This run uses the ASAP7 PDK with modified .lib files. The gates' delay, capacitance and power values were changed, so the results differ from those of the original ASAP7. The other PDK files (.lef, .gds, wire RC) are unchanged.

===== config.mk =====
export PLATFORM = asap7
export DESIGN_NAME = mem_copy_dma
export DESIGN_NICKNAME = d
export VERILOG_FILES = /design/src/rtl/mem_copy_dma_pkg.sv /design/src/rtl/mem_copy_dma.sv
export SDC_FILE = /design/constraint.sdc
export NUM_CORES = 1
export LEC_CHECK = 0
export CORE_MARGIN = 0.75
export CORE_UTILIZATION = 30
export CORNER = TC
export CTS_BUF_LIST = BUFx16f_ASAP7_75t_R
export DETAILED_ROUTE_END_ITERATION = 7
export DONT_BUFFER_PORTS = 1
export SLEW_MARGIN = 40
export SYNTH_ARGS = -nofsm -noshare
export SYNTH_HDL_FRONTEND = slang
export SYNTH_SLANG_ARGS = --single-unit
export TC_NLDM_LIB_FILES = /design/modified/asap7sc7p5t_AO_RVT_TT_nldm_211120.lib /design/modified/asap7sc7p5t_INVBUF_RVT_TT_nldm_220122.lib /design/modified/asap7sc7p5t_OA_RVT_TT_nldm_211120.lib /design/modified/asap7sc7p5t_SIMPLE_RVT_TT_nldm_211120.lib /design/modified/asap7sc7p5t_SEQ_RVT_TT_nldm_220123.lib

===== constraint.sdc =====
# times in ps, capacitances in fF
create_clock -name clk -period 260 [get_ports clk]
set_input_delay 26 -clock clk [delete_from_list [all_inputs] [get_ports clk]]
set_output_delay 26 -clock clk [all_outputs]
set_load 2 [all_outputs]

===== src/rtl/mem_copy_dma_pkg.sv =====
// Shared types and default widths for the memory-to-memory copy DMA.
package mem_copy_dma_pkg;

  localparam int unsigned DefAddrW = 16;
  localparam int unsigned DefDataW = 8;

  typedef enum logic [2:0] {
    StIdle,
    StReq,
    StRead,
    StWrite,
    StDone
  } dma_state_e;

endpackage


===== src/rtl/mem_copy_dma.sv =====
// Byte-wise forward memory copy engine that borrows the CPU memory bus.
// Optional fill mode (constant pattern, one cycle per byte) is built when MEM_COPY_FILL_EN is defined.
module mem_copy_dma
  import mem_copy_dma_pkg::*;
#(
  parameter int unsigned ADDR_W = DefAddrW,
  parameter int unsigned DATA_W = DefDataW
) (
  input  logic              clk,
  input  logic              rst_n,
  input  logic              start,
  input  logic [ADDR_W-1:0] src_addr,
  input  logic [ADDR_W-1:0] dst_addr,
  input  logic [ADDR_W-1:0] length,
`ifdef MEM_COPY_FILL_EN
  input  logic              fill,
  input  logic [DATA_W-1:0] fill_value,
`endif
  input  logic              abort,
  output logic              busy,
  output logic              done,
  output logic              bus_req,
  input  logic              bus_gnt,
  output logic [ADDR_W-1:0] mem_addr,
  output logic [DATA_W-1:0] mem_wdata,
  input  logic [DATA_W-1:0] mem_rdata,
  output logic              mem_cs,
  output logic              mem_we
);

  dma_state_e        state_q, state_d;
  logic [ADDR_W-1:0] src_q, src_d;
  logic [ADDR_W-1:0] dst_q, dst_d;
  logic [ADDR_W-1:0] cnt_q, cnt_d;
  logic [DATA_W-1:0] data_q, data_d;
  logic              fill_mode;
  logic [DATA_W-1:0] wr_data;

`ifdef MEM_COPY_FILL_EN
  logic              fill_q;
  logic [DATA_W-1:0] fill_val_q;

  always_ff @(posedge clk or negedge rst_n) begin
    if (!rst_n) begin
      fill_q     <= 1'b0;
      fill_val_q <= '0;
    end else if (state_q == StIdle && start) begin
      fill_q     <= fill;
      fill_val_q <= fill_value;
    end
  end

  assign fill_mode = fill_q;
  assign wr_data   = fill_q ? fill_val_q : data_q;
`else
  assign fill_mode = 1'b0;
  assign wr_data   = data_q;
`endif

  always_ff @(posedge clk or negedge rst_n) begin
    if (!rst_n) begin
      state_q <= StIdle;
      src_q   <= '0;
      dst_q   <= '0;
      cnt_q   <= '0;
      data_q  <= '0;
    end else begin
      state_q <= state_d;
      src_q   <= src_d;
      dst_q   <= dst_d;
      cnt_q   <= cnt_d;
      data_q  <= data_d;
    end
  end

  always_comb begin
    state_d   = state_q;
    src_d     = src_q;
    dst_d     = dst_q;
    cnt_d     = cnt_q;
    data_d    = data_q;
    busy      = (state_q != StIdle);
    done      = 1'b0;
    bus_req   = 1'b0;
    mem_cs    = 1'b0;
    mem_we    = 1'b0;
    mem_addr  = '0;
    mem_wdata = '0;

    unique case (state_q)
      StIdle: begin
        if (start) begin
          src_d   = src_addr;
          dst_d   = dst_addr;
          cnt_d   = length;
          state_d = (length == '0) ? StDone : StReq;
        end
      end
      StReq: begin
        bus_req = 1'b1;
        if (bus_gnt) state_d = fill_mode ? StWrite : StRead;
      end
      // Bus strobes are qualified by the grant so a lost grant never touches memory;
      // the byte is retried from REQ once the bus comes back.
      StRead: begin
        bus_req  = 1'b1;
        mem_addr = src_q;
        mem_cs   = bus_gnt;
        if (bus_gnt) begin
          data_d  = mem_rdata;
          state_d = StWrite;
        end else begin
          state_d = StReq;
        end
      end
      StWrite: begin
        bus_req   = 1'b1;
        mem_addr  = dst_q;
        mem_wdata = wr_data;
        mem_cs    = bus_gnt;
        mem_we    = bus_gnt;
        if (bus_gnt) begin
          src_d = src_q + 1'b1;
          dst_d = dst_q + 1'b1;
          cnt_d = cnt_q - 1'b1;
          if (cnt_q == ADDR_W'(1)) state_d = StDone;
          else                     state_d = fill_mode ? StWrite : StRead;
        end else begin
          state_d = StReq;
        end
      end
      StDone: begin
        done    = 1'b1;
        state_d = StIdle;
      end
      default: state_d = StIdle;
    endcase

    // Abort leaves any write strobe of this cycle intact but suppresses the done pulse.
    if (abort && state_q != StIdle) begin
      state_d = StIdle;
      done    = 1'b0;
    end
  end

endmodule


===== asap7_excerpts/config.mk =====
# From asap7/config.mk (excerpt)
# The design's config.mk overrides what is set with ?=.
export DONT_USE_CELLS          = *x1p*_ASAP7* *xp*_ASAP7*
export DONT_USE_CELLS          += SDF* ICG*
export IO_PLACER_H             ?= M4
export IO_PLACER_V             ?= M5
export MIN_ROUTING_LAYER       ?= M2
export MIN_CLK_ROUTING_LAYER   ?= M4
export MAX_ROUTING_LAYER       ?= M7

===== asap7_excerpts/tech.lef =====
# From asap7/lef/asap7_tech_1x_201209.lef (excerpt)
LAYER M2
  TYPE ROUTING ;
  DIRECTION HORIZONTAL ;
  WIDTH 0.018 ;
  PITCH 0.045 0.036 ;
END M2
LAYER M3
  TYPE ROUTING ;
  DIRECTION VERTICAL ;
  PITCH 0.036 ;
  WIDTH 0.018 ;
END M3
LAYER M4
  TYPE ROUTING ;
  DIRECTION HORIZONTAL ;
  PITCH 0.048 ;
  WIDTH 0.024 ;
END M4
LAYER M5
  TYPE ROUTING ;
  DIRECTION VERTICAL ;
  PITCH 0.048 ;
  WIDTH 0.024 ;
END M5
LAYER M6
  TYPE ROUTING ;
  DIRECTION HORIZONTAL ;
  PITCH 0.064 ;
  WIDTH 0.032 ;
END M6
LAYER M7
  TYPE ROUTING ;
  DIRECTION VERTICAL ;
  PITCH 0.064 ;
  WIDTH 0.032 ;
  TYPE ROUTING ;
  DIRECTION VERTICAL ;
END M7
# From asap7/lef/asap7sc7p5t_28_R_1x_220121a.lef (excerpt)
SITE asap7sc7p5t
  CLASS CORE ;
  SIZE 0.054 BY 0.270 ;
END asap7sc7p5t

===== asap7_excerpts/setRC.tcl =====
# From asap7/setRC.tcl (excerpt)
# kohm/um and fF/um, for estimates until the routed wires are extracted.
set_layer_rc -layer M2 -resistance 4.62311E-02 -capacitance 1.84542E-01
set_layer_rc -layer M3 -resistance 3.63251E-02 -capacitance 1.53955E-01
set_layer_rc -layer M4 -resistance 2.03083E-02 -capacitance 1.89434E-01
set_layer_rc -layer M5 -resistance 1.93005E-02 -capacitance 1.71593E-01
set_layer_rc -layer M6 -resistance 1.18619E-02 -capacitance 1.76146E-01
set_layer_rc -layer M7 -resistance 1.25311E-02 -capacitance 1.47030E-01
set_wire_rc -signal -resistance 3.23151E-02 -capacitance 1.73323E-01
set_wire_rc -clock -resistance 5.13971E-02 -capacitance 1.44549E-01

===== asap7_excerpts/modified/cells.lib =====
/* Modified .lib (not the original ASAP7 values) */
/* Excerpt of the modified library that the flow read. Cells: for some kinds of gate, the type with
   the most total area after synthesis of run 1. It also covers part of the worst setup path after
   synthesis of run 1. Delay tables are given for some arcs of that path, cut to the rows and
   columns near its slews and loads. Where several tables fit an arc's edges, the slowest sets its
   delay; tables that set no delay on this path are left out. The other tables are samples, cut to
   their first index points. All files have the units and conditions of the first. Other cells,
   attributes and tables are omitted. */
/* /design/modified/asap7sc7p5t_AO_RVT_TT_nldm_211120.lib (modified) */
library (asap7sc7p5t_AO_RVT_TT_nldm_211120) {
  delay_model : table_lookup;
  capacitive_load_unit (1,ff);
  leakage_power_unit : "1pW";
  time_unit : "1ps";
  voltage_unit : "1V";
  nom_voltage : 0.7;
  lu_table_template (delay_template_7x7_x1) {
    variable_1 : input_net_transition;
    variable_2 : total_output_net_capacitance;
  }
  power_lut_template (power_template_7x7_x1) {
    variable_1 : input_transition_time;
    variable_2 : total_output_net_capacitance;
  }
  cell (AOI22x1_ASAP7_75t_R) {
    area : 0.1458;
    leakage_power () {
      value : 139.31;
    }
    pin (Y) {
      direction : output;
      function : "(!A1 * !B1) + (!A1 * !B2) + (!A2 * !B1) + (!A2 * !B2)";
      max_capacitance : 46.08;
      timing () {
        related_pin : "B1";
        timing_sense : negative_unate;
        timing_type : combinational;
        when : "(!A1 * A2 * B2)";
        cell_rise (delay_template_7x7_x1) {
          index_1 ("5, 10, 20");
          index_2 ("0.72, 1.44");
          values ( \
            "16.0472, 19.6698", \
            "17.8756, 21.513", \
            "21.2639, 24.99" \
          );
        }
      }
      internal_power () {
        related_pin : "B2";
        when : "(!A1 * !A2 * B1)";
        rise_power (power_template_7x7_x1) {
          index_1 ("5, 10");
          index_2 ("0.72, 1.44, 2.88");
          values ( \
            "0.618255, 0.624089, 0.629323", \
            "0.606358, 0.613578, 0.621172" \
          );
        }
      }
    }
    pin (A1) {
      direction : input;
      capacitance : 1.10339;
      rise_capacitance : 1.10339;
      fall_capacitance : 1.0853;
    }
    pin (A2) {
      direction : input;
      capacitance : 1.24163;
      rise_capacitance : 1.24157;
      fall_capacitance : 1.24163;
    }
    pin (B1) {
      direction : input;
      capacitance : 1.00678;
      rise_capacitance : 1.00678;
      fall_capacitance : 1.00581;
    }
    pin (B2) {
      direction : input;
      capacitance : 1.15499;
      rise_capacitance : 1.14056;
      fall_capacitance : 1.15499;
    }
  }
}
/* /design/modified/asap7sc7p5t_INVBUF_RVT_TT_nldm_220122.lib (modified) */
library (asap7sc7p5t_INVBUF_RVT_TT_nldm_211120) {
  lu_table_template (delay_template_7x7_x1) {
    variable_1 : input_net_transition;
    variable_2 : total_output_net_capacitance;
  }
  cell (BUFx12f_ASAP7_75t_R) {
    area : 0.26244;
    pin (Y) {
      direction : output;
      function : "A";
      max_capacitance : 368.64;
      timing () {
        related_pin : "A";
        timing_sense : positive_unate;
        timing_type : combinational;
        cell_fall (delay_template_7x7_x1) {
          index_1 ("10, 20");
          index_2 ("5.76, 11.52");
          values ( \
            "21.0208, 23.7664", \
            "25.0821, 27.8176" \
          );
        }
      }
    }
    pin (A) {
      direction : input;
      capacitance : 1.89773;
      rise_capacitance : 1.89773;
      fall_capacitance : 1.89654;
    }
  }
  cell (BUFx2_ASAP7_75t_R) {
    area : 0.0729;
    leakage_power () {
      value : 121.419;
    }
    pin (Y) {
      direction : output;
      function : "A";
      max_capacitance : 92.16;
    }
    pin (A) {
      direction : input;
      capacitance : 0.432766;
      rise_capacitance : 0.432766;
      fall_capacitance : 0.432726;
    }
  }
  cell (BUFx4f_ASAP7_75t_R) {
    area : 0.11664;
    pin (Y) {
      direction : output;
      function : "A";
      max_capacitance : 184.32;
      timing () {
        related_pin : "A";
        timing_sense : positive_unate;
        timing_type : combinational;
        cell_fall (delay_template_7x7_x1) {
          index_1 ("10, 20, 40, 80");
          index_2 ("2.88, 5.76");
          values ( \
            "22.4671, 25.867", \
            "26.6116, 30.0913", \
            "33.8119, 37.4485", \
            "43.6824, 47.5711" \
          );
        }
      }
    }
    pin (A) {
      direction : input;
      capacitance : 0.813394;
      rise_capacitance : 0.813394;
      fall_capacitance : 0.813037;
    }
  }
  cell (INVx1_ASAP7_75t_R) {
    area : 0.04374;
    leakage_power () {
      value : 47.0661;
    }
    pin (Y) {
      direction : output;
      function : "!A";
      max_capacitance : 46.08;
      timing () {
        related_pin : "A";
        timing_sense : negative_unate;
        timing_type : combinational;
        cell_rise (delay_template_7x7_x1) {
          index_1 ("5, 10");
          index_2 ("0.72, 1.44, 2.88");
          values ( \
            "4.55872, 6.49523, 10.2798", \
            "5.74158, 7.66649, 11.4265" \
          );
        }
      }
    }
    pin (A) {
      direction : input;
      capacitance : 0.483544;
      rise_capacitance : 0.483544;
      fall_capacitance : 0.483325;
    }
  }
}
/* /design/modified/asap7sc7p5t_OA_RVT_TT_nldm_211120.lib (modified) */
library (asap7sc7p5t_OA_RVT_TT_nldm_211120) {
  lu_table_template (delay_template_7x7_x1) {
    variable_1 : input_net_transition;
    variable_2 : total_output_net_capacitance;
  }
  power_lut_template (power_template_7x7_x1) {
    variable_1 : input_transition_time;
    variable_2 : total_output_net_capacitance;
  }
  cell (OA21x2_ASAP7_75t_R) {
    area : 0.10206;
    leakage_power () {
      value : 280.959;
    }
    pin (Y) {
      direction : output;
      function : "(A1 * B) + (A2 * B)";
      max_capacitance : 92.16;
      timing () {
        related_pin : "A2";
        timing_sense : positive_unate;
        timing_type : combinational;
        cell_fall (delay_template_7x7_x1) {
          index_1 ("5, 10, 20");
          index_2 ("1.44, 2.88");
          values ( \
            "26.1246, 29.9232", \
            "27.6241, 31.435", \
            "31.0897, 34.8993" \
          );
        }
      }
      internal_power () {
        related_pin : "B";
        when : "(!A1 * A2)";
        rise_power (power_template_7x7_x1) {
          index_1 ("5, 10");
          index_2 ("1.44, 2.88");
          values ( \
            "0.207675, 0.21771", \
            "0.203247, 0.212981" \
          );
        }
      }
    }
    pin (A1) {
      direction : input;
      capacitance : 0.443747;
      rise_capacitance : 0.437716;
      fall_capacitance : 0.443747;
    }
    pin (A2) {
      direction : input;
      capacitance : 0.467913;
      rise_capacitance : 0.467139;
      fall_capacitance : 0.467913;
    }
    pin (B) {
      direction : input;
      capacitance : 0.458123;
      rise_capacitance : 0.458123;
      fall_capacitance : 0.452089;
    }
  }
}
/* /design/modified/asap7sc7p5t_SIMPLE_RVT_TT_nldm_211120.lib (modified) */
library (asap7sc7p5t_SIMPLE_RVT_TT_nldm_211120) {
  lu_table_template (delay_template_7x7_x1) {
    variable_1 : input_net_transition;
    variable_2 : total_output_net_capacitance;
  }
  cell (AND3x1_ASAP7_75t_R) {
    area : 0.08748;
    leakage_power () {
      value : 93.7068;
    }
    pin (Y) {
      direction : output;
      function : "(A * B * C)";
      max_capacitance : 46.08;
      timing () {
        related_pin : "A";
        timing_sense : positive_unate;
        timing_type : combinational;
        cell_rise (delay_template_7x7_x1) {
          index_1 ("5, 10, 20");
          index_2 ("0.72, 1.44, 2.88");
          values ( \
            "17.5226, 20.5485, 25.7234", \
            "18.5592, 21.623, 26.7384", \
            "20.8521, 23.8278, 28.9936" \
          );
        }
      }
    }
    pin (A) {
      direction : input;
      capacitance : 0.548472;
      rise_capacitance : 0.547865;
      fall_capacitance : 0.548472;
    }
    pin (B) {
      direction : input;
      capacitance : 0.514304;
      rise_capacitance : 0.514304;
      fall_capacitance : 0.503224;
    }
    pin (C) {
      direction : input;
      capacitance : 0.51363;
      rise_capacitance : 0.51363;
      fall_capacitance : 0.501528;
    }
  }
  cell (NAND2x1_ASAP7_75t_R) {
    area : 0.08748;
    leakage_power () {
      value : 72.076;
    }
    pin (Y) {
      direction : output;
      function : "(!A) + (!B)";
      max_capacitance : 46.08;
      timing () {
        related_pin : "A";
        timing_sense : negative_unate;
        timing_type : combinational;
        cell_rise (delay_template_7x7_x1) {
          index_1 ("5, 10");
          index_2 ("0.72, 1.44");
          values ( \
            "8.50922, 10.9399", \
            "9.91585, 12.4263" \
          );
        }
      }
    }
    pin (A) {
      direction : input;
      capacitance : 0.871361;
      rise_capacitance : 0.871361;
      fall_capacitance : 0.839494;
    }
    pin (B) {
      direction : input;
      capacitance : 0.871491;
      rise_capacitance : 0.870182;
      fall_capacitance : 0.871491;
    }
  }
  cell (NOR2x1_ASAP7_75t_R) {
    area : 0.08748;
    leakage_power () {
      value : 98.4754;
    }
    pin (Y) {
      direction : output;
      function : "(!A * !B)";
      max_capacitance : 46.08;
      timing () {
        related_pin : "A";
        timing_sense : negative_unate;
        timing_type : combinational;
        cell_rise (delay_template_7x7_x1) {
          index_1 ("5, 10");
          index_2 ("0.72, 1.44");
          values ( \
            "7.78677, 10.1407", \
            "9.04829, 11.4208" \
          );
        }
      }
    }
    pin (A) {
      direction : input;
      capacitance : 0.841142;
      rise_capacitance : 0.809544;
      fall_capacitance : 0.841142;
    }
    pin (B) {
      direction : input;
      capacitance : 0.854431;
      rise_capacitance : 0.854431;
      fall_capacitance : 0.852356;
    }
  }
  cell (OR3x1_ASAP7_75t_R) {
    area : 0.08748;
    leakage_power () {
      value : 105.702;
    }
    pin (Y) {
      direction : output;
      function : "(A) + (B) + (C)";
      max_capacitance : 46.08;
      timing () {
        related_pin : "C";
        timing_sense : positive_unate;
        timing_type : combinational;
        cell_fall (delay_template_7x7_x1) {
          index_1 ("5, 10, 20");
          index_2 ("0.72, 1.44");
          values ( \
            "27.681, 31.2203", \
            "28.7833, 32.3441", \
            "30.8509, 34.4068" \
          );
        }
      }
    }
    pin (A) {
      direction : input;
      capacitance : 0.579679;
      rise_capacitance : 0.579679;
      fall_capacitance : 0.577624;
    }
    pin (B) {
      direction : input;
      capacitance : 0.542001;
      rise_capacitance : 0.530908;
      fall_capacitance : 0.542001;
    }
    pin (C) {
      direction : input;
      capacitance : 0.542281;
      rise_capacitance : 0.530154;
      fall_capacitance : 0.542281;
    }
  }
  cell (TIEHIx1_ASAP7_75t_R) {
    area : 0.04374;
    leakage_power () {
      value : 1.29771;
    }
    pin (H) {
      direction : output;
      function : "1";
    }
  }
}
/* /design/modified/asap7sc7p5t_SEQ_RVT_TT_nldm_220123.lib (modified) */
library (asap7sc7p5t_SEQ_RVT_TT_nldm_220123) {
  lu_table_template (delay_template_7x7) {
    variable_1 : input_net_transition;
    variable_2 : total_output_net_capacitance;
  }
  power_lut_template (passive_power_template_7x1) {
    variable_1 : input_transition_time;
  }
  cell (DFFASRHQNx1_ASAP7_75t_R) {
    area : 0.37908;
    leakage_power () {
      value : 271.242;
    }
    pin (QN) {
      direction : output;
      function : "IQN";
      max_capacitance : 46.08;
      timing () {
        related_pin : "CLK";
        timing_sense : non_unate;
        timing_type : rising_edge;
        cell_fall (delay_template_7x7) {
          index_1 ("5, 10");
          index_2 ("0.72, 1.44");
          values ( \
            "54.409, 60.4583", \
            "56.1889, 62.2522" \
          );
        }
      }
    }
    pin (CLK) {
      direction : input;
      capacitance : 0.421238;
      rise_capacitance : 0.421238;
      fall_capacitance : 0.419597;
      internal_power () {
        when : "(!D * !RESETN * !SETN * !QN)";
        rise_power (passive_power_template_7x1) {
          index_1 ("5, 10, 20");
          values ( \
            "0.445913, 0.44106, 0.432911" \
          );
        }
      }
    }
    pin (D) {
      direction : input;
      capacitance : 0.511128;
      rise_capacitance : 0.511128;
      fall_capacitance : 0.508467;
    }
    pin (RESETN) {
      direction : input;
      capacitance : 0.673209;
      rise_capacitance : 0.673209;
      fall_capacitance : 0.670965;
    }
    pin (SETN) {
      direction : input;
      capacitance : 0.9823;
      rise_capacitance : 0.980288;
      fall_capacitance : 0.9823;
    }
    ff (IQN,IQNN) {
      clear : "!SETN";
      clocked_on : "CLK";
      next_state : "!D";
      preset : "!RESETN";
    }
  }
}

# results with the modified .lib
* Yosys cells after proc, flatten, opt, wreduce, memory -nomap -nowiden
Index checks and enable logic that the tools add are counted.
Cells by class: add/sub/neg operators 3, eq/ne operators 9, multiplexer cells 24, reductions and logical operators 10
Operators with widths (number):
- case mux 16 bit (2 select lines) | 4
- two-way mux 16 bit | 6
- adder 16 x 1 -> 16 bit, second input constant | 2
- two-way mux 3 bit | 6
- equality test 16 x 1 -> 1 bit, second input constant | 1
- zero test 16 bit | 1
- subtractor 16 x 1 -> 16 bit, second input constant | 1
- case mux 3 bit (4 select lines) | 1
- two-way mux 8 bit | 1
- equality test 3 x 2 -> 1 bit, second input constant | 2
- inequality test 3 bit, second input constant | 2
- two-way mux 1 bit | 5
- inequality test 2 bit, second input constant | 2
- AND reduction 2 bit | 2
- equality test 3 x 1 -> 1 bit, second input constant | 1
- equality test 3 bit, second input constant | 1
- zero test 3 bit | 1
- AND reduction 3 bit | 1
- nonzero test 3 bit | 1
- OR reduction 3 bit | 1
- two-way mux 2 bit | 1
- nonzero test 2 bit | 1
- OR reduction 2 bit | 1
- logical AND 1 bit | 1
Word-level totals: register bits after elaboration 59, input port bits 61, output and inout bits 29

* Depth between registers and ports, before layout
Gate-level depths: netlist of run 1.
depth in word-level cells 5, gate-level depth with buffers 9

* Least setup slack after synthesis of run 1
Ideal clock, no wire load.
path kind flip-flop to flip-flop, from register state_q[0], to register dst_q[8], library setup time 28.2 ps, data arrival time 263.7 ps, required time 231.8 ps, setup slack -31.8 ps, cell stages (with the launch flop) 9, clock period less this slack 291.8 ps, cells stage by stage DFFASRHQNx1 BUFx4f OR3x1 BUFx6f OA21x2 BUFx12f BUFx12f AO21x1 AOI22x1
On the way: longest elaborated chain between the ends 3, elaborated cells between the ends (all ways) 7, classes of those cells 3 x eq/ne; 1 x mux; 3 x reduce/logical
Ends and longest elaborated chain:
- start: declaration | RTL line mem_copy_dma.sv:31 | dma_state_e state_q, state_d;
- start signal: assignment | RTL line mem_copy_dma.sv:62 | state_q <= StIdle;
- start signal: assignment | RTL line mem_copy_dma.sv:68 | state_q <= state_d;
- equality test 3 x 2 -> 1 bit / zero test 3 bit (equally long branches) | RTL line mem_copy_dma.sv:90 | unique case (state_q)
- inequality test 2 bit (no source line) / nonzero test 2 bit (equally long branches)
- AND reduction 3 bit (no source line)
- end signal: assignment | RTL line mem_copy_dma.sv:70 | dst_q <= dst_d;
- end: declaration | RTL line mem_copy_dma.sv:33 | logic [ADDR_W-1:0] dst_q, dst_d;
Parallel ways exist; a longest one is shown, timed or not. A chain may end at the register's enable or synchronous reset.

* Final worst setup path of run 1
from register state_q[0], to output port mem_addr[6]
On the way: longest elaborated chain between the ends 2, elaborated cells between the ends (all ways) 3, classes of those cells 2 x eq/ne; 1 x mux
Ends and longest elaborated chain:
- equality test 3 x 2 -> 1 bit | RTL line mem_copy_dma.sv:90
- case mux 16 bit (2 select lines) * | RTL line mem_copy_dma.sv:90
- end: declaration | RTL line mem_copy_dma.sv:24 | output logic [ADDR_W-1:0] mem_addr,
Every way passes the cells marked *; elsewhere a longest branch is shown, timed or not.

* Cells and area after synthesis of run 1, for the excerpt's cell types
Instances and area:
- DFFASRHQNx1 | number 59, total area 22.366 um2
- OA21x2 | number 47, total area 4.797 um2
- AOI22x1 | number 26, total area 3.791 um2
- OR3x1 | number 34, total area 2.974 um2
- BUFx2 | number 28, total area 2.041 um2
- NAND2x1 | number 18, total area 1.575 um2
- INVx1 | number 26, total area 1.137 um2
- AND3x1 | number 12, total area 1.050 um2
- BUFx12f | number 4, total area 1.050 um2
- NOR2x1 | number 11, total area 0.962 um2
- BUFx4f | number 3, total area 0.350 um2
- TIEHIx1 | number 1, total area 0.044 um2
- other types (19) | number 169, total area 18.692 um2
- total | number 438, total area 60.828 um2

* Cell delays on the worst setup path before layout of run 1
Ideal clock, no wire load.
Launch: path kind flip-flop to flip-flop, clock arrival at the launching flip-flop 0.0 ps
Arc by arc:
- DFFASRHQNx1 | pins CLK->QN, edge in and out rise->fall, slew at the input 0.0 ps, fanout 1, output load 0.81 fF, cell delay 53.4 ps, arrival at the output 53.4 ps
- BUFx4f | pins A->Y, edge in and out fall->fall, slew at the input 22.9 ps, fanout 9, output load 5.14 fF, cell delay 30.4 ps, arrival at the output 83.8 ps
- OR3x1 | pins C->Y, edge in and out fall->fall, slew at the input 15.7 ps, fanout 1, output load 0.97 fF, cell delay 31.2 ps, arrival at the output 115.0 ps
- BUFx6f | pins A->Y, edge in and out fall->fall, slew at the input 13.6 ps, fanout 9, output load 4.55 fF, cell delay 23.5 ps, arrival at the output 138.5 ps
- OA21x2 | pins A2->Y, edge in and out fall->fall, slew at the input 11.5 ps, fanout 1, output load 1.90 fF, cell delay 29.3 ps, arrival at the output 167.9 ps
- BUFx12f | pins A->Y, edge in and out fall->fall, slew at the input 14.2 ps, fanout 8, output load 8.26 fF, cell delay 23.9 ps, arrival at the output 191.8 ps
- BUFx12f | pins A->Y, edge in and out fall->fall, slew at the input 11.8 ps, fanout 10, output load 8.20 fF, cell delay 22.9 ps, arrival at the output 214.7 ps
- AO21x1 | pins B->Y, edge in and out fall->fall, slew at the input 11.7 ps, fanout 1, output load 1.01 fF, cell delay 30.4 ps, arrival at the output 245.1 ps
- AOI22x1 | pins B1->Y, edge in and out fall->rise, slew at the input 15.3 ps, fanout 1, output load 0.51 fF, cell delay 18.6 ps, arrival at the output 263.7 ps
At the end point: data arrival time 263.7 ps, required time 231.8 ps, setup slack -31.8 ps

# results with the modified .lib
==> results of run 1 <==
-- power by group through the flow --
stage	sequential [mW]	clock (mW)	combinational (mW)
3_5_place_dp	0.876	0	0.834
4_1_cts	0.872	0.385	0.984
6_report	0.872	0.379	1.02
5_1_grt	0.881	0.396	1.06
3_3_place_gp	0.872	0	0.826
2_1_floorplan	0.898	0	0.663
-- cell type report --
| cell class | count | area (um^2) | share of cell area, % |
|---|---|---|---|
| inverter | 27 | 1.22 | 1.41 |
| sequential | 59 | 22.4 | 25.7 |
| clock inverter | 7 | 1.12 | 1.29 |
| tie | 59 | 2.58 | 2.97 |
| tap | 104 | 3.03 | 3.49 |
| multi-input combinational | 300 | 33.4 | 38.5 |
| clock buffer | 9 | 2.89 | 3.32 |
| timing repair buffer | 178 | 20.3 | 23.3 |
-- worst max-delay path, stage by stage, from the launching register on --
cell and delay, ps:
DFFASRHQNx1 65, BUFx3 29, INVx2 6, BUFx6f 18, OR3x1 33, BUFx6f 30, OAI22x1 31
-- path summary, 6_finish.rpt --
kind / end / slack [ps] / cells after the start
max: mem_addr[6] / -38 / 6
max in group asynchronous: state_q[2] / 196 / 3
min: cnt_q[4] / 2 / 3
min in group asynchronous: data_q[5] / 19 / 3
min reg2reg: cnt_q[7] / 60 / 1
max reg2reg: src_q[10] / -32 / 8
-- what timing repair did --
action / 4_1_cts / 5_1_grt
endpoints found under the setup margin: 77 / 81
pin swaps: 23 / 40
cloned: 11 / 1
hold buffers: 43 / 3
setup buffers: 24 / 10
endpoints found under the hold margin: 92 / 8
-- metrics by stage --
step	hold WS, ps	setup WS (ps)	std cells
2_1_floorplan	3.99	-29.8	496
3_3_place_gp	5.06	-17.0	642
3_5_place_dp	5.09	-18.7	642
4_1_cts	0.0194	-38.7	736
5_1_grt	0.457	-51.7	743
6_report	2.31	-38.0	743
-- registers in the layout (all words and copies together) (netlist names) --
signal,cells
cnt_q,16
dst_q,16
src_q,16
data_q,8
state_q,3
-- per-layer routing --
layer | wire length, um | part of all wire [%] | GRT usage, % | up-vias
M7 | 0 | 0 | 0 | -
M6 | 0 | 0 | 0 | 0
M5 | 56 | 3.4 | 2.70 | 0
M4 | 168 | 10 | 2.10 | 52
M3 | 797 | 48 | 16.3 | 308
M2 | 622 | 38 | 18.5 | 2883
M1 | - | - | - | 1921
-- cell families after synthesis --
group / Yosys count
compound gates: 182
other cells: 1
buf+inv: 78
simple gates: 118
flops: 59
-- cell usage in the layout (no fill, tap or decap), drive strengths merged, types with 12 or more instances in the layout --
master       n
BUF        187
DFFASRHQN   59
TIEHI       59
OA21        47
OR3         34
INV         32
AO21        31
OAI21       29
AOI22       26
OAI22       25
NAND2       18
OR2         12
AND3        12
-- synthesized netlist by cell type --
cell,number
AND2x2,9
DFFASRHQNx1,59
AOI211x1,1
AO22x1,1
AO22x2,2
NAND2x1,18
NAND3x1,2
BUFx6f,3
INVx1,26
OAI21x1,29
AO32x1,6
OA21x2,47
NOR2x1,11
OR4x1,11
BUFx3,13
OA211x2,5
OAI22x1,25
AND4x1,6
AOI22x1,26
INVx2,1
OA22x2,5
TIEHIx1,1
AOI21x1,4
BUFx2,28
OR2x2,12
BUFx12f,4
BUFx4f,3
OR5x1,3
AND3x1,12
OR3x1,34
AO21x1,31
==> flow_summary.toml, run 1 <==
[flow_run]
maxCapViolations = 0

[final_layout]
finish.utilization_pct = 43.6
antenna-diode-count = 0
finish.net_count = 695
number_of_filler_instances_in_the_final_layout = 922
area_growth_pct = 42.9
drive_gt1_share_pct = 45.9
fin_area_um2 = 86.9

[cts]
worst_skew_pair.late_latency_ps = 53
ctsRootBufferMaster = "BUFx16f"
max-clock-path-buffers = 2
clk_pin_slew_ps = 12
cts_max_level = 3
tritoncts = "done"
clkSinkCount = 59
cts_inserted_buffers = 9

[floorplan]
io_pins = 90
die_width_um = 15.7
start_util_pct = 30.5
row_count = 52
fp.dieH_um = 15.7
floorplan.core_area_um2 = 199
floorplan.die_area_um2 = 248

[sta]
least_margin_pin_slew_ps = 120
fin_worst_skew_ps = 3.79
finalWorstSetupSlack_ps = -38.0
timing.setup.tns_ps = -1528
setup_viol = 72
final.period_utilization_pct = 115
final-hold-violation-count = 0
rsz0062_at_grt = "true"
final_max_slew_viol_count = 0
maxSlewHeadroom_pct = 62.4
shortest_period_the_worst_path_allows_ps = 298
max_clock_freq_mhz = 3360

[pwr]
power_frac_seq_pct = 38.4
sw_frac_of_total_pct = 29.0
static_leak_nw = 82.4
power_density_mw_per_mm2 = 26100
power_mw = 2.27
power.ir.vdd_worst_mv = 6.32
power.clock.fraction_pct = 16.7
combPwrFrac_pct = 44.8
net-switching-power_mw = 0.659
internal_power_mw = 1.61

[critical_path]
startpoint_type = "flop"
crit-reg2reg-launch = "state_q[2]"
crit_arrival_ps = 272
required_ps = 234
largest_fanout_on_the_critical_path = 16
setup.worst_path.class = "flop to output port"
end_kind = "output port"
worstSetupStartpoint = "state_q[0]"

[placed_design]
numPortBuffers = 0
placed_cell_area_um2 = 70.2
gp_congestion = 0.567
hpwl_mm = 1.09

[yosys]
synthAdderAreaFrac_pct = 0
synth_cells = 438
synth-warning-count = 1
syn_area_um2 = 60.8
syn-mean-instance-area_um2 = 0.139
sequential_cell_area_fraction_in_the_yosys_report_pct = 36.8
synth-compound-area-share_pct = 35.2
ys_ff_latch = 59
yosys.area_share.simple_pct = 17.8
yosysTopAreaCellShare_pct = 36.8
yosys.area.top_type = "DFFASRHQNx1"
synth_area_leaders = "DFFASRHQNx1 37%, OA21x2 7.9%, AOI22x1 6.2%"
yosys.cell_types.count = 31
synth_comb_area_leader = "compound AO/OA/AOI/OAI gates"
synth_xor_area_share_pct = 0

[worst_hold_path]
min-delay-start = "length[4]"
hold_class = "input port to flop"

[drt]
via_count = 5164
drtPass1Iterations = 2
drt-vias-per-instance = 6.95
drtIter0Drc = 97
detail_route.drc_violations = 0
drtAntennaViolNets = 0
routed_wirelength_mm = 1.64
wl_per_cell_um = 2.21

[run_status]
run_status = "finished with violations"
violations = "negative setup slack"

[grt]
gr-total-overflow = 0
grt_pass1_vias = 4894
grt_pass1_wl_mm = 2.52
grt_usage_pct = 8.12
maximum_number_of_pins_on_one_net_before_global_route_repair = 60
(Power assumes the default switching activity.)
==> inputs of run 2 (changes only) <==
--- a/config.mk
+++ b/config.mk
@@ -5,12 +5,13 @@
 export SDC_FILE = /design/constraint.sdc
 export NUM_CORES = 1
 export LEC_CHECK = 0
+export BUFFER_PORTS_ARGS = -buffer_cell BUFx2_ASAP7_75t_R
 export CORE_MARGIN = 0.75
 export CORE_UTILIZATION = 30
 export CORNER = TC
 export CTS_BUF_LIST = BUFx16f_ASAP7_75t_R
+export CTS_CLUSTER_SIZE = 28
 export DETAILED_ROUTE_END_ITERATION = 7
-export DONT_BUFFER_PORTS = 1
 export SLEW_MARGIN = 40
 export SYNTH_ARGS = -nofsm -noshare
 export SYNTH_HDL_FRONTEND = slang
# results with the modified .lib
==> run 2 against run 1 <==
Net effect: highest routed layer unchanged; via count increased by 3.0%; the flow still finishes with violations (negative setup slack); power decreased by 2.0%; setup slack got worse by 15 ps; clock skew increased by 0.37 ps; clock-buffer cell count unchanged; fmax decreased by 4.7%; non-clock buffer count increased by 26; flip-flop and latch count unchanged; combinational power about the same.
==> flow_summary.toml, run 2 (synthesis gave the netlist of run 1 again) <==
[grt]
grt_pass1_wl_mm = 2.54
grt_usage_pct = 8.04
gr-total-overflow = 0
maximum_number_of_pins_on_one_net_before_global_route_repair = 44
grt_pass1_vias = 5103

[run_status]
violations = "negative setup slack"
run_status = "finished with violations"

[final_layout]
mostFrequentLayoutCell = "BUFx3"
layout.cells.most_common_list = "98 x BUFx3, 65 x BUFx2, 59 x DFFASRHQNx1, 59 x TIEHIx1, 47 x OA21x2"
drive_gt1_share_pct = 46.3
fin_area_um2 = 85.7
antenna-diode-count = 0
area_growth_pct = 40.9
finalNonFillerCells = 769
finish.net_count = 721
largestRegisters = "cnt_q: 16 flops, dst_q: 16 flops, src_q: 16 flops"

[sta]
max_clock_freq_mhz = 3200
final.period_utilization_pct = 120
least_margin_pin_slew_ps = 96.6
setup_viol = 75
final-hold-violation-count = 0
fin_worst_skew_ps = 4.15
shortest_period_the_worst_path_allows_ps = 313
maxSlewHeadroom_pct = 69.8
rsz0062_at_grt = "true"
finalWorstSetupSlack_ps = -52.8
timing.setup.tns_ps = -2813
final_max_slew_viol_count = 0

[drt]
drtIter0Drc = 126
routed_wirelength_mm = 1.60
detail_route.drc_violations = 0
drtAntennaViolNets = 0
wl_per_cell_um = 2.08
drtPass1Iterations = 4
drt-vias-per-instance = 6.92
via_count = 5320

[placed_design]
gp_congestion = 0.582
hpwl_mm = 1.12
numPortBuffers = 89
placed_cells = 722
pre_cts_ws_ps = -23.2
placed_cell_area_um2 = 76.0

[pwr]
power_mw = 2.22
combPwrFrac_pct = 45.1
power_density_mw_per_mm2 = 25900
static_leak_nw = 78.9
power.clock.fraction_pct = 16.0
net-switching-power_mw = 0.632
sw_frac_of_total_pct = 28.4
power_frac_seq_pct = 39.0
internal_power_mw = 1.59
power.ir.vdd_worst_mv = 6.25

[floorplan]
io_pins = 90
floorplan.die_area_um2 = 248
die_width_um = 15.7
row_count = 52
floorplan.core_area_um2 = 199
fp.dieH_um = 15.7
start_util_pct = 30.5

[flow_run]
maxCapViolations = 0

[critical_path]
crit-reg2reg-launch = "state_q[1]"
setup.worst_path.class = "flop to output port"
startpoint_type = "flop"
timing.rr.end = "src_q[6]"
worst-r2r-setup-slack_ps = -47
end_kind = "output port"
required_ps = 234
crit_arrival_ps = 287
timing.reg2reg.worst_path_depth = 7
largest_fanout_on_the_critical_path = 16

[cts]
clkSinkCount = 59
cts_max_level = 3
cts_inserted_buffers = 9
ctsRootBufferMaster = "BUFx16f"
tritoncts = "done"
max-clock-path-buffers = 2
worst_skew_pair.late_latency_ps = 53
clk_pin_slew_ps = 11

[worst_hold_path]
hold_class = "input port to flop"
min-delay-start = "mem_rdata[6]"
hold_path_end = "data_q[6]"
whs_path_depth = 2
run 2: layout make-up:
cell class	count	area [um^2]
timing repair buffer	204	20.6
fill	983	114
tap	104	3.03
sequential	59	22.4
multi-input combinational	300	32.6
tie	59	2.58
clock buffer	9	2.89
clock inverter	7	0.510
inverter	27	1.22
run 2: how the worst max path moves through the flow:
stage | startpoint | endpoint | slack, ps | cells past startpoint
floorplan | state_q[0] | dst_q[8] | -30 | 8
global placement | state_q[0] | src_q[1] | -18 | 6
detailed placement | state_q[1] | src_q[1] | -23 | 6
CTS | state_q[1] | mem_addr[5] | -52 | 6
global route | state_q[1] | mem_addr[5] | -61 | 6
finish | state_q[1] | mem_addr[12] | -53 | 6
run 2: metrics by stage:
| stage | hold slack [ps] | util (%) |
|---|---|---|
| after floorplan | 3.99 | - |
| after global placement | 41.6 | 38.1 |
| after detailed placement | 41.9 | 38.1 |
| after CTS | 0.248 | 42.7 |
| after global routing | 0.0690 | 43.0 |
| final | 2.22 | 43.0 |
run 2: power groups by stage:
| stage | Sequential [mW] | Clock, mW | Combinational (mW) |
|---|---|---|---|
| global placement | 0.874 | 0 | 0.866 |
| global route | 0.875 | 0.371 | 1.04 |
| CTS | 0.867 | 0.359 | 0.985 |
| finish | 0.866 | 0.355 | 1.00 |
| detailed placement | 0.876 | 0 | 0.873 |
| floorplan | 0.898 | 0 | 0.663 |
run 2: what timing repair did:
item | in CTS | in global routing
hold buffers | 2 | 0
setup buffers | 16 | 5
gates resized for setup | 89 | 9
setup endpoints to repair | 82 | 83
pin swaps | 16 | 11
hold endpoints to repair | 17 | 0
gates cloned | 9 | 0
run 2: critical path, cell delays in order, from the launching register on:
cell	delay (ps)
DFFASRHQNx1	66
BUFx3	31
BUFx6f	20
OR3x1	30
BUFx6f	31
OAI22x1	25
BUFx3	29
run 2: layer usage:
metal | GRT usage [%] | vias to the layer above | routed length (um)
M1 | - | 1973 | -
M2 | 17.9 | 2930 | 571
M3 | 16.0 | 363 | 785
M4 | 3.17 | 54 | 184
M5 | 2.12 | 0 | 54
M6 | 0 | 0 | 0
M7 | 0 | - | 0
==> inputs of run 3 (changes only) <==
--- a/config.mk
+++ b/config.mk
@@ -6,12 +6,15 @@
 export NUM_CORES = 1
 export LEC_CHECK = 0
 export BUFFER_PORTS_ARGS = -buffer_cell BUFx2_ASAP7_75t_R
+export CELL_PAD_IN_SITES_DETAIL_PLACEMENT = 0
+export CELL_PAD_IN_SITES_GLOBAL_PLACEMENT = 1
 export CORE_MARGIN = 0.75
 export CORE_UTILIZATION = 30
 export CORNER = TC
 export CTS_BUF_LIST = BUFx16f_ASAP7_75t_R
 export CTS_CLUSTER_SIZE = 28
 export DETAILED_ROUTE_END_ITERATION = 7
+export PLACE_DENSITY_LB_ADDON = 0.1
 export SLEW_MARGIN = 40
 export SYNTH_ARGS = -nofsm -noshare
 export SYNTH_HDL_FRONTEND = slang
==> constraint.sdc (replaced) <==
# times in ps, capacitances in fF
create_clock -name clk -period 340 [get_ports clk]
set_input_delay 34 -clock clk [delete_from_list [all_inputs] [get_ports clk]]
set_output_delay 34 -clock clk [all_outputs]
set_load 2 [all_outputs]
# results with the modified .lib
==> run 3 against run 2 <==
Net effect: the run now ends clean; critical path depth is the same; combinational power shrank 47%; final cell count shrank 12%; first-iteration DRC count grew 13%; clock skew grew 0.60 ps; highest routed layer unchanged; sequential share of layout area grew 4.3 points; core utilization shrank 6.1 points; critical path type unchanged; flip-flop and latch count is the same; global-route usage shrank 0.65 points; register-to-register slack gained 87 ps; power shrank 33%; hold slack gained 8.2 ps.
==> flow_summary.toml, run 3 (synthesis gave the netlist of run 1 again) <==
[cts]
cts_hold_buf = 0
ctsRootBufferMaster = "BUFx16f"
clkSinkCount = 59
max-clock-path-buffers = 2
cts_max_level = 3
worst_skew_pair.late_latency_ps = 53
cts_inserted_buffers = 9
tritoncts = "done"
clk_pin_slew_ps = 11

[worst_hold_path]
hold_class = "input port to async pin"

[final_layout]
mostFrequentLayoutCell = "BUFx2"
layout.cells.most_common_list = "89 x BUFx2, 59 x DFFASRHQNx1, 59 x TIEHIx1"
finish.net_count = 632
drive_gt1_share_pct = 36.1
largestRegisters = "cnt_q: 16 flops, dst_q: 16 flops, src_q: 16 flops"
antenna-diode-count = 0
finish.utilization_pct = 36.9
area_growth_pct = 21.1

[sta]
final_max_slew_viol_count = 0
shortest_period_the_worst_path_allows_ps = 317
final.period_utilization_pct = 93.3
final-hold-violation-count = 0
setup_viol = 0
maxSlewHeadroom_pct = 60.6
timing.setup.tns_ps = 0
max_clock_freq_mhz = 3150
rsz0062_at_grt = "false"
least_margin_pin_slew_ps = 126
fin_worst_skew_ps = 4.75

[drt]
wl_per_cell_um = 2.18
drtAntennaViolNets = 0
via_count = 4819
routed_wirelength_mm = 1.47
drtIter0Drc = 142
detail_route.drc_violations = 0
drtPass1Iterations = 3
drt-vias-per-instance = 7.12

[grt]
maximum_number_of_pins_on_one_net_before_global_route_repair = 60
grt_pass1_wl_mm = 2.30
grt_usage_pct = 7.38
gr-total-overflow = 0
grt_pass1_vias = 4416

[floorplan]
row_count = 52
floorplan.core_area_um2 = 199
floorplan.die_area_um2 = 248
io_pins = 90
fp.dieH_um = 15.7
die_width_um = 15.7
start_util_pct = 30.5

[run_status]
run_status = "finished, final reports clean"

[flow_run]
maxCapViolations = 0

[critical_path]
startpoint_type = "flop"
timing.rr.end = "dst_q[13]"
crit-reg2reg-launch = "dst_q[0]"
largest_fanout_on_the_critical_path = 21
required_ps = 306
worst-r2r-setup-slack_ps = 39
timing.reg2reg.worst_path_depth = 5
setup.worst_path.class = "flop to output port"
end_kind = "output port"
crit_arrival_ps = 283

[pwr]
static_leak_nw = 58.1
power.ir.vdd_worst_mv = 3.37
internal_power_mw = 1.06
power_density_mw_per_mm2 = 20300
net-switching-power_mw = 0.432
power_frac_seq_pct = 47.6
sw_frac_of_total_pct = 28.9
power.clock.fraction_pct = 17.0
combPwrFrac_pct = 35.4

[placed_design]
hpwl_mm = 1.05
numPortBuffers = 89
gp_congestion = 0.536
[run 3: power groups by stage]
stage | Sequential [mW] | Combinational [mW] | Clock (mW)
finish | 0.711 | 0.529 | 0.254
global route | 0.720 | 0.555 | 0.266
CTS | 0.711 | 0.531 | 0.258
detailed placement | 0.717 | 0.529 | 0
global placement | 0.717 | 0.527 | 0
floorplan | 0.686 | 0.497 | 0
[run 3: what timing repair did]
item                                   CTS  global route
setup endpoints to repair                0             1
gates resized for setup                  0             0
endpoints found under the hold margin    0             0
setup buffers                            0             2
[run 3: worst max path at each step]
stage,start,end,slack [ps],cells past startpoint
after floorplan,state_q[0],mem_addr[10],43,7
after global placement,dst_q[0],dst_q[13],47,5
after detailed placement,dst_q[0],dst_q[13],45,5
after CTS,state_q[2],mem_addr[3],13,5
after global routing,state_q[1],mem_addr[3],10,4
final,state_q[2],mem_addr[0],23,6
[run 3: area by class of cell]
class                   instances  area (um^2)
multi-input cells             300         32.2
fillers                      1038          126
well taps                     104         3.03
flip-flops and latches         59         22.4
inverters                      27         1.20
tie cells                      59         2.58
clock inverters                 4        0.190
clock buffers                   9         2.89
repair buffers                115         9.17
[run 3: worst max-delay path: stages (launching register included)]
cell         delay [ps]
DFFASRHQNx1          70
BUFx3                32
AND3x1               20
BUFx6f               32
NAND2x1              23
OAI21x1              17
BUFx2                30
[run 3: metal layers]
layer	global-route usage [%]	wire, um	up-vias
M7	0	0	-
M6	0	0	0
M5	2.52	61	0
M4	2.08	102	66
M3	14.0	695	230
M2	17.6	614	2731
M1	-	-	1792
[run 3: metrics by stage]
stage / cell area (um^2) / total power [mW] / worst slack, ps / cells / hold WS, ps
after floorplan: 63.4 / 1.18 / 42.9 / 496 / 12.0
after global placement: 70.4 / 1.24 / 46.8 / 662 / 58.5
after detailed placement: 70.4 / 1.25 / 44.7 / 662 / 59.2
after CTS: 73.5 / 1.50 / 12.6 / 675 / 7.84
after global routing: 73.6 / 1.54 / 9.93 / 677 / 8.07
final: 73.6 / 1.49 / 22.9 / 677 / 10.4
